## config.mk

```make
export PLATFORM = ihp-sg13g2
export DESIGN_NAME = fetch_unit
export DESIGN_NICKNAME = d
export VERILOG_FILES = /design/src/rtl/mips_pkg.sv /design/src/rtl/fetch_hold_buf.sv /design/src/rtl/fetch_unit.sv
export SDC_FILE = /design/constraint.sdc
export NUM_CORES = 1
export LEC_CHECK = 0
export ABC_AREA = 1
export BUFFER_PORTS_ARGS = -buffer_cell sg13g2_buf_4
export CAP_MARGIN = 5
export CORE_MARGIN = 20
export CORE_UTILIZATION = 62
export CTS_BUF_LIST = sg13g2_buf_8
export CTS_CLUSTER_DIAMETER = 150
export DETAILED_ROUTE_END_ITERATION = 7
export HOLD_SLACK_MARGIN = 0.15
export PLACE_DENSITY = 0.9
export RECOVER_POWER = 50
export SYNTH_ARGS = -nofsm -noshare
export SYNTH_HDL_FRONTEND = slang
export SYNTH_HIERARCHICAL = 1
export SYNTH_SLANG_ARGS = --single-unit
```

## constraint.sdc

```tcl
create_clock -name clk -period 5.75 [get_ports clk]
set_input_delay 1.15 -clock clk [delete_from_list [all_inputs] [get_ports clk]]
set_output_delay 1.15 -clock clk [all_outputs]
set_load 0.01 [all_outputs]
```

## src/rtl/mips_pkg.sv

```systemverilog
// mips_pkg: shared constants and FSM encoding for the MIPS fetch stage
// Contents: reset/exception vector defaults, NOP word, fetch FSM state type.
package mips_pkg;
    localparam logic [31:0] RESET_PC_DEF   = 32'h0040_0000;
    localparam logic [31:0] EXC_VECTOR_DEF = 32'h0040_0004;
    localparam logic [31:0] NOP            = 32'h0000_0000;
    typedef enum logic [1:0] {
        BOOT  = 2'd0,
        FETCH = 2'd1,
        HOLD  = 2'd2
    } fetch_state_e;
endpackage

```

## src/rtl/fetch_hold_buf.sv

```systemverilog
// fetch_hold_buf: 1-entry {instr, pc} skid register for a fetch that ID cannot take yet
// Ports:
//   clk, reset         clock, asynchronous active-high reset
//   load               capture in_instr/in_pc and set valid
//   unload             clear valid (entry handed to ID)
//   in_instr, in_pc    word and address to capture
//   valid, instr, pc   buffered entry
module fetch_hold_buf
    import mips_pkg::*;
(
    input  logic        clk,
    input  logic        reset,
    input  logic        load,
    input  logic        unload,
    input  logic [31:0] in_instr,
    input  logic [31:0] in_pc,
    output logic        valid,
    output logic [31:0] instr,
    output logic [31:0] pc
);
    always_ff @(posedge clk or posedge reset) begin
        if (reset) begin
            valid <= 1'b0;
            instr <= NOP;
            pc    <= '0;
        end else if (load) begin
            valid <= 1'b1;
            instr <= in_instr;
            pc    <= in_pc;
        end else if (unload) begin
            valid <= 1'b0;
        end
    end
endmodule

```

## src/rtl/fetch_unit.sv

```systemverilog
// fetch_unit: MIPS IF stage - fetch PC, one-outstanding imem requests, IF/ID register, delay-slot redirect
// Ports:
//   clk, reset                 clock, asynchronous active-high reset
//   imem_req, imem_addr        fetch request and word address (imem_addr == pc_out)
//   imem_ack, imem_rdata       one-cycle response pulse and fetched word
//   stall                      ID cannot accept a new instruction
//   is_branch, branch_pc       ID-stage redirect and its target
//   pc_out                     PC of the instruction in IF (delay-slot PC for the branch unit)
//   id_valid, id_instr, id_pc  IF/ID register
//   fetch_addr_err             (FETCH_ADDR_CHECK_EN only) pulses when a misaligned redirect
//                              was replaced by EXC_VECTOR and applied to pc_out
// Build option: define FETCH_ADDR_CHECK_EN to replace misaligned redirect targets by EXC_VECTOR.
module fetch_unit
    import mips_pkg::*;
#(
    parameter logic [31:0] RESET_PC = RESET_PC_DEF
`ifdef FETCH_ADDR_CHECK_EN
    , parameter logic [31:0] EXC_VECTOR = EXC_VECTOR_DEF
`endif
) (
    input  logic        clk,
    input  logic        reset,
    output logic        imem_req,
    output logic [31:0] imem_addr,
    input  logic        imem_ack,
    input  logic [31:0] imem_rdata,
    input  logic        stall,
    input  logic        is_branch,
    input  logic [31:0] branch_pc,
    output logic [31:0] pc_out,
    output logic        id_valid,
    output logic [31:0] id_instr,
    output logic [31:0] id_pc
`ifdef FETCH_ADDR_CHECK_EN
    , output logic      fetch_addr_err
`endif
);
    fetch_state_e state, state_nx;
    logic        ack_take, hold_load, fetch_deliver, hold_deliver, deliver;
    logic        accept, br;
    logic        redir_pending;
    logic [31:0] redir_pc, br_target, next_pc;
    logic        hold_valid;
    logic [31:0] hold_instr, hold_pc, deliver_instr, deliver_pc;

    // Responses are only honoured in FETCH, so a late ack around reset is dropped.
    assign ack_take      = (state == FETCH) && imem_ack;
    assign accept        = id_valid && !stall;
    assign hold_load     = ack_take && stall && id_valid;
    assign fetch_deliver = ack_take && !hold_load;
    assign hold_deliver  = (state == HOLD) && hold_valid && !stall;
    assign deliver       = fetch_deliver || hold_deliver;
    // The instruction still in IF (pc_out) is the delay slot of an accepted branch.
    assign br            = accept && is_branch;
    assign deliver_instr = hold_deliver ? hold_instr : imem_rdata;
    assign deliver_pc    = hold_deliver ? hold_pc : pc_out;
    assign imem_addr     = pc_out;

`ifdef FETCH_ADDR_CHECK_EN
    logic br_bad, redir_err;
    assign br_bad    = |branch_pc[1:0];
    assign br_target = br_bad ? EXC_VECTOR : branch_pc;
`else
    assign br_target = branch_pc;
`endif

    // Same-cycle redirect beats a recorded one; otherwise sequential with natural 32-bit wrap.
    assign next_pc = br ? br_target : redir_pending ? redir_pc : pc_out + 32'd4;

    fetch_hold_buf u_hold (
        .clk      (clk),
        .reset    (reset),
        .load     (hold_load),
        .unload   (hold_deliver),
        .in_instr (imem_rdata),
        .in_pc    (pc_out),
        .valid    (hold_valid),
        .instr    (hold_instr),
        .pc       (hold_pc)
    );

    always_ff @(posedge clk or posedge reset) begin
        if (reset) state <= BOOT;
        else       state <= state_nx;
    end

    always_comb begin
        state_nx = state;
        imem_req = 1'b0;
        case (state)
            BOOT:    state_nx = FETCH;
            FETCH: begin
                imem_req = 1'b1;
                state_nx = hold_load ? HOLD : FETCH;
            end
            HOLD:    state_nx = stall ? HOLD : FETCH;
            default: state_nx = BOOT;
        endcase
    end

    always_ff @(posedge clk or posedge reset) begin
        if (reset) begin
            pc_out        <= RESET_PC;
            id_valid      <= 1'b0;
            id_instr      <= NOP;
            id_pc         <= '0;
            redir_pending <= 1'b0;
            redir_pc      <= '0;
        end else begin
            if (deliver) begin
                pc_out   <= next_pc;
                id_valid <= 1'b1;
                id_instr <= deliver_instr;
                id_pc    <= deliver_pc;
            end else if (accept) begin
                id_valid <= 1'b0;
            end
            // Delivering the delay slot consumes any redirect; a branch without it is recorded.
            if (deliver) begin
                redir_pending <= 1'b0;
            end else if (br) begin
                redir_pending <= 1'b1;
                redir_pc      <= br_target;
            end
        end
    end

`ifdef FETCH_ADDR_CHECK_EN
    always_ff @(posedge clk or posedge reset) begin
        if (reset) begin
            redir_err      <= 1'b0;
            fetch_addr_err <= 1'b0;
        end else begin
            if (br && !deliver) redir_err <= br_bad;
            fetch_addr_err <= deliver && (br ? br_bad : (redir_pending && redir_err));
        end
    end
`endif
endmodule

```

==> metrics.txt, run 1 <==
# TYPE chip_impl_metric gauge
chip_impl_metric{name="worst_setup_hold_path_clk_slew",unit="ns"} 0.03
chip_impl_info{name="synth.largest_area_cell",value="sg13g2_dfrbpq_1"} 1
chip_impl_metric{name="top_level_ports",unit=""} 199
chip_impl_info{name="run_status",value="finished, violations left"} 1
chip_impl_metric{name="wire_length_of_the_first_global_routing_pass",unit="um"} 58100
chip_impl_metric{name="maxSlewViolCount",unit=""} 0
chip_impl_info{name="setup.worst_path.end_class",value="register"} 1
chip_impl_metric{name="worstSkewPairLatency",unit="ns"} 0.31
chip_impl_info{name="clockRootBuffer",value="sg13g2_buf_8"} 1
chip_impl_metric{name="timing.final.hold_violations",unit=""} 0
chip_impl_metric{name="diodes",unit=""} 0
chip_impl_info{name="synth_top_cells_by_area",value="sg13g2_dfrbpq_1, sg13g2_nand2_1, sg13g2_a21oi_1"} 1
chip_impl_metric{name="dr.first_iter.drc_count",unit=""} 452
chip_impl_metric{name="drt.antenna.violating_nets",unit=""} 0
chip_impl_metric{name="synth.mux.area_fraction",unit=""} 0.00202
chip_impl_metric{name="worst_slew_margin_rel",unit=""} 0.860
chip_impl_info{name="final_common_cell",value="sg13g2_nand2_1"} 1
chip_impl_metric{name="layout-area-overhead-vs-synth",unit="%"} 18.6
chip_impl_metric{name="overflow",unit=""} 0
chip_impl_metric{name="synthCells",unit=""} 1133
chip_impl_metric{name="setup.reg_to_reg.worst_slack",unit="ns"} 2.71
chip_impl_metric{name="timing.max_cap.violations",unit=""} 0
chip_impl_metric{name="taps",unit=""} 0
chip_impl_metric{name="row_count",unit=""} 44
chip_impl_metric{name="synth-simple-area-share",unit=""} 0.220
chip_impl_metric{name="port-buffer-count",unit=""} 198
chip_impl_metric{name="post-route-min-period",unit="ns"} 3.16
chip_impl_metric{name="power",unit="W"} 0.00519
chip_impl_metric{name="crit_path_max_incr_delay",unit="ns"} 0.22
chip_impl_metric{name="post-route-drc-count",unit=""} 0
chip_impl_metric{name="final_min_period_over_clock_period",unit=""} 0.550
chip_impl_info{name="violations",value="fanout limit"} 1
chip_impl_metric{name="die_area",unit="um^2"} 44200
chip_impl_metric{name="yosys_warnings",unit=""} 4
chip_impl_metric{name="post_synth.cell_area_avg",unit="um^2"} 15.9
chip_impl_metric{name="yosys_register_bits",unit=""} 197
chip_impl_metric{name="cts_buffers",unit=""} 49
chip_impl_info{name="synth_comb_area_leader",value="simple AND/OR/NAND/NOR gates"} 1
chip_impl_metric{name="post-cts-setup-buffers",unit=""} 0
chip_impl_info{name="tritoncts",value="built"} 1
chip_impl_metric{name="achievable-frequency",unit="GHz"} 0.316
chip_impl_metric{name="cts_max_path_buffers",unit=""} 3
chip_impl_metric{name="cts-hold-fix-buffers",unit=""} 0
chip_impl_metric{name="route.detailed.vias_per_inst",unit=""} 5.93
chip_impl_metric{name="synth_fp_nets",unit=""} 1202
chip_impl_info{name="unrepaired_setup_endpoints_after_global_routing",value="false"} 1
chip_impl_metric{name="globalplace.congestion",unit=""} 0.555
chip_impl_metric{name="power_density",unit="nW/um^2"} 243
chip_impl_info{name="critPathKind",value="in -> reg"} 1
chip_impl_metric{name="setup_viol",unit=""} 0
chip_impl_metric{name="chipWidth",unit="um"} 210
chip_impl_info{name="crit_top_cell",value="sg13g2_buf_1"} 1
chip_impl_metric{name="postCtsResizedCells",unit=""} 0
chip_impl_metric{name="fp.coreArea",unit="um^2"} 28300
chip_impl_metric{name="critical_path_arrival",unit="ns"} 3.33
chip_impl_metric{name="die_ht",unit="um"} 210
chip_impl_metric{name="synth-compound-area-share",unit=""} 0.150
chip_impl_metric{name="finalSetupTns",unit="ns"} 0
chip_impl_info{name="timing.critical_path.cells",value="buf_1 -> nor2_1 -> inv_1 -> nor2_1 -> inv_1 -> nand2_1 -> inv_1 -> nand2_1 -> buf_1 -> buf_1 -> buf_1 -> buf_1 -> nand2_1 -> o21ai_1"} 1
chip_impl_metric{name="largest_net_degree_at_the_start_of_global_routing",unit=""} 17
chip_impl_metric{name="sequential_to_total_area_share_from_yosys_stat",unit=""} 0.537
chip_impl_metric{name="grt_pass1_vias",unit=""} 8549
chip_impl_metric{name="detailroute.via_count",unit=""} 8366
chip_impl_metric{name="grt_use_total",unit=""} 0.111
chip_impl_metric{name="antenna_found_initial",unit=""} 0
chip_impl_metric{name="detail_route.wl_per_cell",unit="um"} 26.4
chip_impl_metric{name="synth_top_area_share",unit=""} 0.537
chip_impl_metric{name="htree_levels",unit=""} 5
chip_impl_metric{name="postRouteWirelength",unit="um"} 37200
chip_impl_metric{name="fanout_violations",unit=""} 1
chip_impl_metric{name="critPathRequiredTime",unit="ns"} 5.92
chip_impl_metric{name="fraction_of_layout_instances_using_a_drive_strength_above_1",unit=""} 0.157
chip_impl_metric{name="clkSinkCount",unit=""} 197
chip_impl_info{name="layout_common_cells",value="sg13g2_nand2_1, sg13g2_dfrbpq_1, sg13g2_buf_1"} 1
chip_impl_metric{name="worstMarginPinSlew",unit="ns"} 0.352
chip_impl_metric{name="detailedPlacementHpwl",unit="um"} 29100
chip_impl_info{name="min_path_type",value="reg -> reg"} 1
chip_impl_metric{name="synth-xor-area-share",unit=""} 0.00161
chip_impl_info{name="critical_path.slowest_cell",value="sg13g2_nor2_1"} 1
chip_impl_metric{name="ir_worst_vdd",unit="uV"} 4670
chip_impl_metric{name="finalNetCount",unit=""} 1476
chip_impl_metric{name="netlist-cell-type-count",unit=""} 24
chip_impl_metric{name="detail_route.first_pass.iterations",unit=""} 5
chip_impl_metric{name="critical_path.max_fanout",unit=""} 8
chip_impl_metric{name="clock_skew",unit="ns"} 0.00759
chip_impl_info{name="critPathLaunchType",value="primary input"} 1
chip_impl_metric{name="mapped_cell_area",unit="um^2"} 18000
chip_impl_metric{name="power.static_leakage",unit="nW"} 591
chip_impl_metric{name="initial_core_util",unit=""} 0.636
cell families (layout without fill, tap and decap cells):
| group | count (synthesis) | count (layout) |
|---|---|---|
| DFF | 197 | 197 |
| and+or+nand+nor | 473 | 473 |
| buffers and inverters | 185 | 462 |
| AOI/OAI and AO/OA | 274 | 274 |
| muxes | 2 | 2 |
| xor gates and xnor gates | 2 | 2 |
area by class of cell:
class,count,area (um^2)
Clock buffer,49,1160
Clock inverter,5,27.2
Fill cell,1175,6930
Inverter,86,470
Multi-Input combinational cell,751,6700
Sequential cell,197,9650
Timing Repair Buffer,322,3320
sequential cells by signal, indices dropped and copies added, names as in the netlist:
| name | flops |
|---|---|
| redir_pending | 1 |
| redir_pc | 32 |
| id_valid | 1 |
| u_hold/pc | 32 |
| u_hold/valid | 1 |
| id_pc | 32 |
| id_instr | 32 |
| imem_addr | 32 |
| u_hold/instr | 32 |
| state | 2 |
per-stage QoR:
| step | std cells | cell area [um^2] | utilization | setup slack, ns | hold WS [ns] |
|---|---|---|---|---|---|
| 2_1_floorplan | 1133 | 18000 | - | 2.14 | 0.265 |
| 3_3_place_gp | 1356 | 20600 | 0.730 | 2.63 | 0.276 |
| 3_5_place_dp | 1356 | 20600 | 0.730 | 2.44 | 0.280 |
| 4_1_cts | 1410 | 21800 | 0.772 | 2.64 | 0.288 |
| 5_1_grt | 1410 | 21300 | 0.755 | 2.34 | 0.291 |
| 6_report | 1410 | 21300 | 0.755 | 2.59 | 0.287 |
path summary, 6_finish.rpt:
check,startpoint,to,cells past startpoint
worst min-delay path,u_hold/instr[21],u_hold/instr[21],2
max in group asynchronous,reset,id_pc[14],7
worst min register to register,u_hold/instr[21],u_hold/instr[21],2
worst max-delay path,stall,redir_pc[20],14
min in group asynchronous,reset,u_hold/instr[17],2
worst max register to register,imem_addr[2],imem_addr[27],16
cells in the mapped netlist (all sizes together):
cell type  instances
buf               99
a21oi            131
a22oi              1
nor3               6
dfrbpq           197
a21o              52
inv               86
nand2            335
nand4              8
o21ai             86
mux2               2
nand2b             2
xnor2              2
nand3             36
nor2              86
a221oi             4
where the power goes:
part	total, W	internal [W]	switching, W
Sequential	0.00297	0.00269	0.000276
Clock	0.00101	0.000627	0.000379
Combinational	0.00121	0.000545	0.000669
per-layer routing:
layer	track usage	wire length [um]	vias up
Metal5	0	6	-
Metal4	0.000997	1190	2
Metal3	0.167	15700	181
Metal2	0.291	20300	3835
Metal1	-	-	4348
worst max-delay path, delay by kind of cell:
kind | cells | cell delay, ns
and+or+nand+nor | 5 | 0.79
buffers and inverters | 8 | 1.34
AOI/OAI and AO/OA | 1 | 0.05
Power figures use the tool's default switching activity.
==> run 2, diff against run 1 <==
Settings changed: CORE_UTILIZATION 62 to 52, PLACE_DENSITY 0.9 to 0.8.
Clock period 5.75 ns to 2.68 ns, I/O delays scaled along.
==> run 2 against run 1 <==
  * The flow still finishes with violations (fanout limit)
  * Sequential share of layout area is 0.71 points lower
  * Global-route usage fell by 1.4 points
  * Sequential cell count unchanged
  * Register-to-register slack got worse by 2.6 ns
  * Total power rose by 120%
  * Largest power group unchanged
==> metrics.txt, run 2 (same netlist as run 1, synthesis figures left out) <==
# TYPE chip_impl_metric gauge
chip_impl_metric{name="initial_core_util",unit=""} 0.534
chip_impl_metric{name="drt.antenna.violating_nets",unit=""} 0
chip_impl_metric{name="crit_path_max_incr_delay",unit="ns"} 0.22
chip_impl_info{name="critical_path.slowest_cell",value="sg13g2_dfrbpq_2"} 1
chip_impl_metric{name="final_min_period_over_clock_period",unit=""} 0.947
chip_impl_metric{name="chipWidth",unit="um"} 226
chip_impl_info{name="timing.critical_path.cells",value="nand3_1 -> nor3_2 -> nand4_1 -> nor3_2 -> nand4_1 -> nor3_2 -> nand4_1 -> buf_2 -> nor3_2 -> nand3_1 -> nor3_2 -> nand4_1 -> nand2_1 -> nand3_1 -> a21oi_1"} 1
chip_impl_metric{name="finalInstanceArea",unit="um^2"} 21700
chip_impl_metric{name="overflow",unit=""} 0
chip_impl_metric{name="top_level_ports",unit=""} 199
chip_impl_metric{name="finalNetCount",unit=""} 1499
chip_impl_metric{name="dr.first_iter.drc_count",unit=""} 348
chip_impl_metric{name="layout-area-overhead-vs-synth",unit="%"} 20.5
chip_impl_metric{name="timing.final.hold_violations",unit=""} 0
chip_impl_metric{name="fanout_violations",unit=""} 1
chip_impl_metric{name="antenna_found_initial",unit=""} 0
chip_impl_metric{name="multi_input_area",unit="um^2"} 6720
chip_impl_metric{name="timing.max_cap.violations",unit=""} 0
chip_impl_metric{name="route.detailed.vias_per_inst",unit=""} 5.90
chip_impl_metric{name="detailedPlacementHpwl",unit="um"} 29800
chip_impl_metric{name="placed_area",unit="um^2"} 20700
chip_impl_info{name="violations",value="fanout limit"} 1
chip_impl_metric{name="detail_route.first_pass.iterations",unit=""} 4
chip_impl_metric{name="achievable-frequency",unit="GHz"} 0.394
chip_impl_metric{name="row_count",unit=""} 48
chip_impl_info{name="setup.worst_path.end_class",value="register"} 1
chip_impl_info{name="crit_top_cell",value="sg13g2_nor3_2"} 1
chip_impl_metric{name="die_area",unit="um^2"} 51100
chip_impl_metric{name="critical_path.max_fanout",unit=""} 6
chip_impl_metric{name="postRouteWirelength",unit="um"} 37800
chip_impl_info{name="critPathLaunchType",value="register"} 1
chip_impl_metric{name="clock_skew",unit="ns"} 0.00588
chip_impl_metric{name="cts_buffers",unit=""} 49
chip_impl_metric{name="ir_worst_vdd",unit="uV"} 8900
chip_impl_metric{name="fp.coreArea",unit="um^2"} 33700
chip_impl_metric{name="maxSlewViolCount",unit=""} 0
chip_impl_metric{name="taps",unit=""} 0
chip_impl_info{name="min_path_type",value="reg -> reg"} 1
chip_impl_info{name="path_delay_family",value="simple AND/OR/NAND/NOR gates"} 1
chip_impl_info{name="tritoncts",value="built"} 1
chip_impl_metric{name="cts-hold-fix-buffers",unit=""} 0
chip_impl_metric{name="globalplace.congestion",unit=""} 0.544
chip_impl_metric{name="grt_use_total",unit=""} 0.0975
chip_impl_metric{name="detailroute.via_count",unit=""} 8456
chip_impl_metric{name="largest_net_degree_at_the_start_of_global_routing",unit=""} 17
chip_impl_metric{name="cts_max_path_buffers",unit=""} 3
chip_impl_metric{name="setup_viol",unit=""} 0
chip_impl_metric{name="clkSinkCount",unit=""} 197
chip_impl_metric{name="post-route-min-period",unit="ns"} 2.54
chip_impl_metric{name="critical_path_arrival",unit="ns"} 2.72
chip_impl_metric{name="number_of_buffer_and_inverter_instances_along_the_worst_setup_path",unit=""} 1
chip_impl_info{name="layout_common_cells",value="sg13g2_nand2_1, sg13g2_dfrbpq_1, sg13g2_buf_1"} 1
chip_impl_metric{name="diodes",unit=""} 0
chip_impl_metric{name="grt_pass1_vias",unit=""} 8596
chip_impl_metric{name="detail_route.wl_per_cell",unit="um"} 26.4
chip_impl_metric{name="worstMarginPinSlew",unit="ns"} 0.336
chip_impl_metric{name="worst_slew_margin_rel",unit=""} 0.866
chip_impl_info{name="run_status",value="finished, violations left"} 1
chip_impl_metric{name="worstSkewPairLatency",unit="ns"} 0.31
chip_impl_info{name="final_common_cell",value="sg13g2_nand2_1"} 1
chip_impl_metric{name="fillCellCount",unit=""} 1719
chip_impl_metric{name="fraction_of_layout_instances_using_a_drive_strength_above_1",unit=""} 0.197
chip_impl_metric{name="htree_levels",unit=""} 5
chip_impl_metric{name="fin_util",unit=""} 0.643
chip_impl_metric{name="critPathRequiredTime",unit="ns"} 2.86
chip_impl_metric{name="port-buffer-count",unit=""} 198
chip_impl_info{name="critPathKind",value="reg -> reg"} 1
chip_impl_metric{name="worst_setup_hold_path_clk_slew",unit="ns"} 0.03
chip_impl_metric{name="sequential_cell_area",unit="um^2"} 9650
chip_impl_metric{name="post-route-drc-count",unit=""} 0
chip_impl_metric{name="die_ht",unit="um"} 226
chip_impl_metric{name="wire_length_of_the_first_global_routing_pass",unit="um"} 58600
chip_impl_metric{name="power_density",unit="nW/um^2"} 521
chip_impl_info{name="clockRootBuffer",value="sg13g2_buf_8"} 1
chip_impl_metric{name="power.static_leakage",unit="nW"} 893
-- run 2: timing repair --
item / 4_1_cts / 5_1_grt
cloned: 0 / 0
endpoints found under the setup margin: 3 / 7
resized for setup: 0 / 3
setup buffers: 2 / 11
pin swaps: 0 / 8
-- run 2: worst reg2reg max path, stage delays in order, from the launching register on --
cell,delay (ns)
sg13g2_dfrbpq_2,0.22
sg13g2_nand3_1,0.11
sg13g2_nor3_2,0.13
sg13g2_nand4_1,0.16
sg13g2_nor3_2,0.17
sg13g2_nand4_1,0.19
sg13g2_nor3_2,0.17
sg13g2_nand4_1,0.12
sg13g2_buf_2,0.12
sg13g2_nor3_2,0.14
sg13g2_nand3_1,0.19
sg13g2_nor3_2,0.20
sg13g2_nand4_1,0.22
sg13g2_nand2_1,0.07
sg13g2_nand3_1,0.10
sg13g2_a21oi_1,0.10
-- run 2: cell type report --
class / instances / area share
timing repair buffer: 345 / 0.168
clock inverter: 5 / 0.00126
inverter: 86 / 0.0220
clock buffer: 49 / 0.0533
sequential: 197 / 0.445
multi-input combinational: 751 / 0.310
-- run 2: final timing paths --
| kind | from | to | slack (ns) | cells past startpoint |
|---|---|---|---|---|
| max | imem_addr[3] | imem_addr[30] | 0.14 | 15 |
| min | u_hold/instr[28] | u_hold/instr[28] | 0.28 | 2 |
| max reg2reg | imem_addr[3] | imem_addr[30] | 0.14 | 15 |
| min reg2reg | u_hold/instr[28] | u_hold/instr[28] | 0.28 | 2 |
| max in group asynchronous | reset | id_pc[12] | 1.29 | 5 |
| min in group asynchronous | reset | id_pc[20] | 0.64 | 2 |
-- run 2: stage by stage --
stage / setup slack (ns) / std cells / power, W / hold slack (ns) / TNS [ns]
finish: 0.142 / 1433 / 0.0113 / 0.285 / 0
global route: -0.0581 / 1433 / 0.0118 / 0.299 / -0.0948
CTS: 0.0349 / 1422 / 0.0116 / 0.288 / 0
detailed placement: -0.0720 / 1366 / 0.00939 / 0.279 / -0.137
global placement: 0.173 / 1366 / 0.00927 / 0.274 / 0
floorplan: 0.333 / 1133 / 0.00788 / 0.265 / 0
-- run 2: routing by layer --
layer	vias up	track usage	wire length (um)
Metal1	4398	-	-
Metal2	3917	0.244	20400
Metal3	141	0.154	16600
Metal4	0	0.00172	920
Metal5	-	0	0
-- run 2: power by group --
group | switching (W) | internal (W)
clock | 0.000824 | 0.00135
combinational | 0.00144 | 0.00129
sequential | 0.000599 | 0.00578
total | 0.00287 | 0.00842
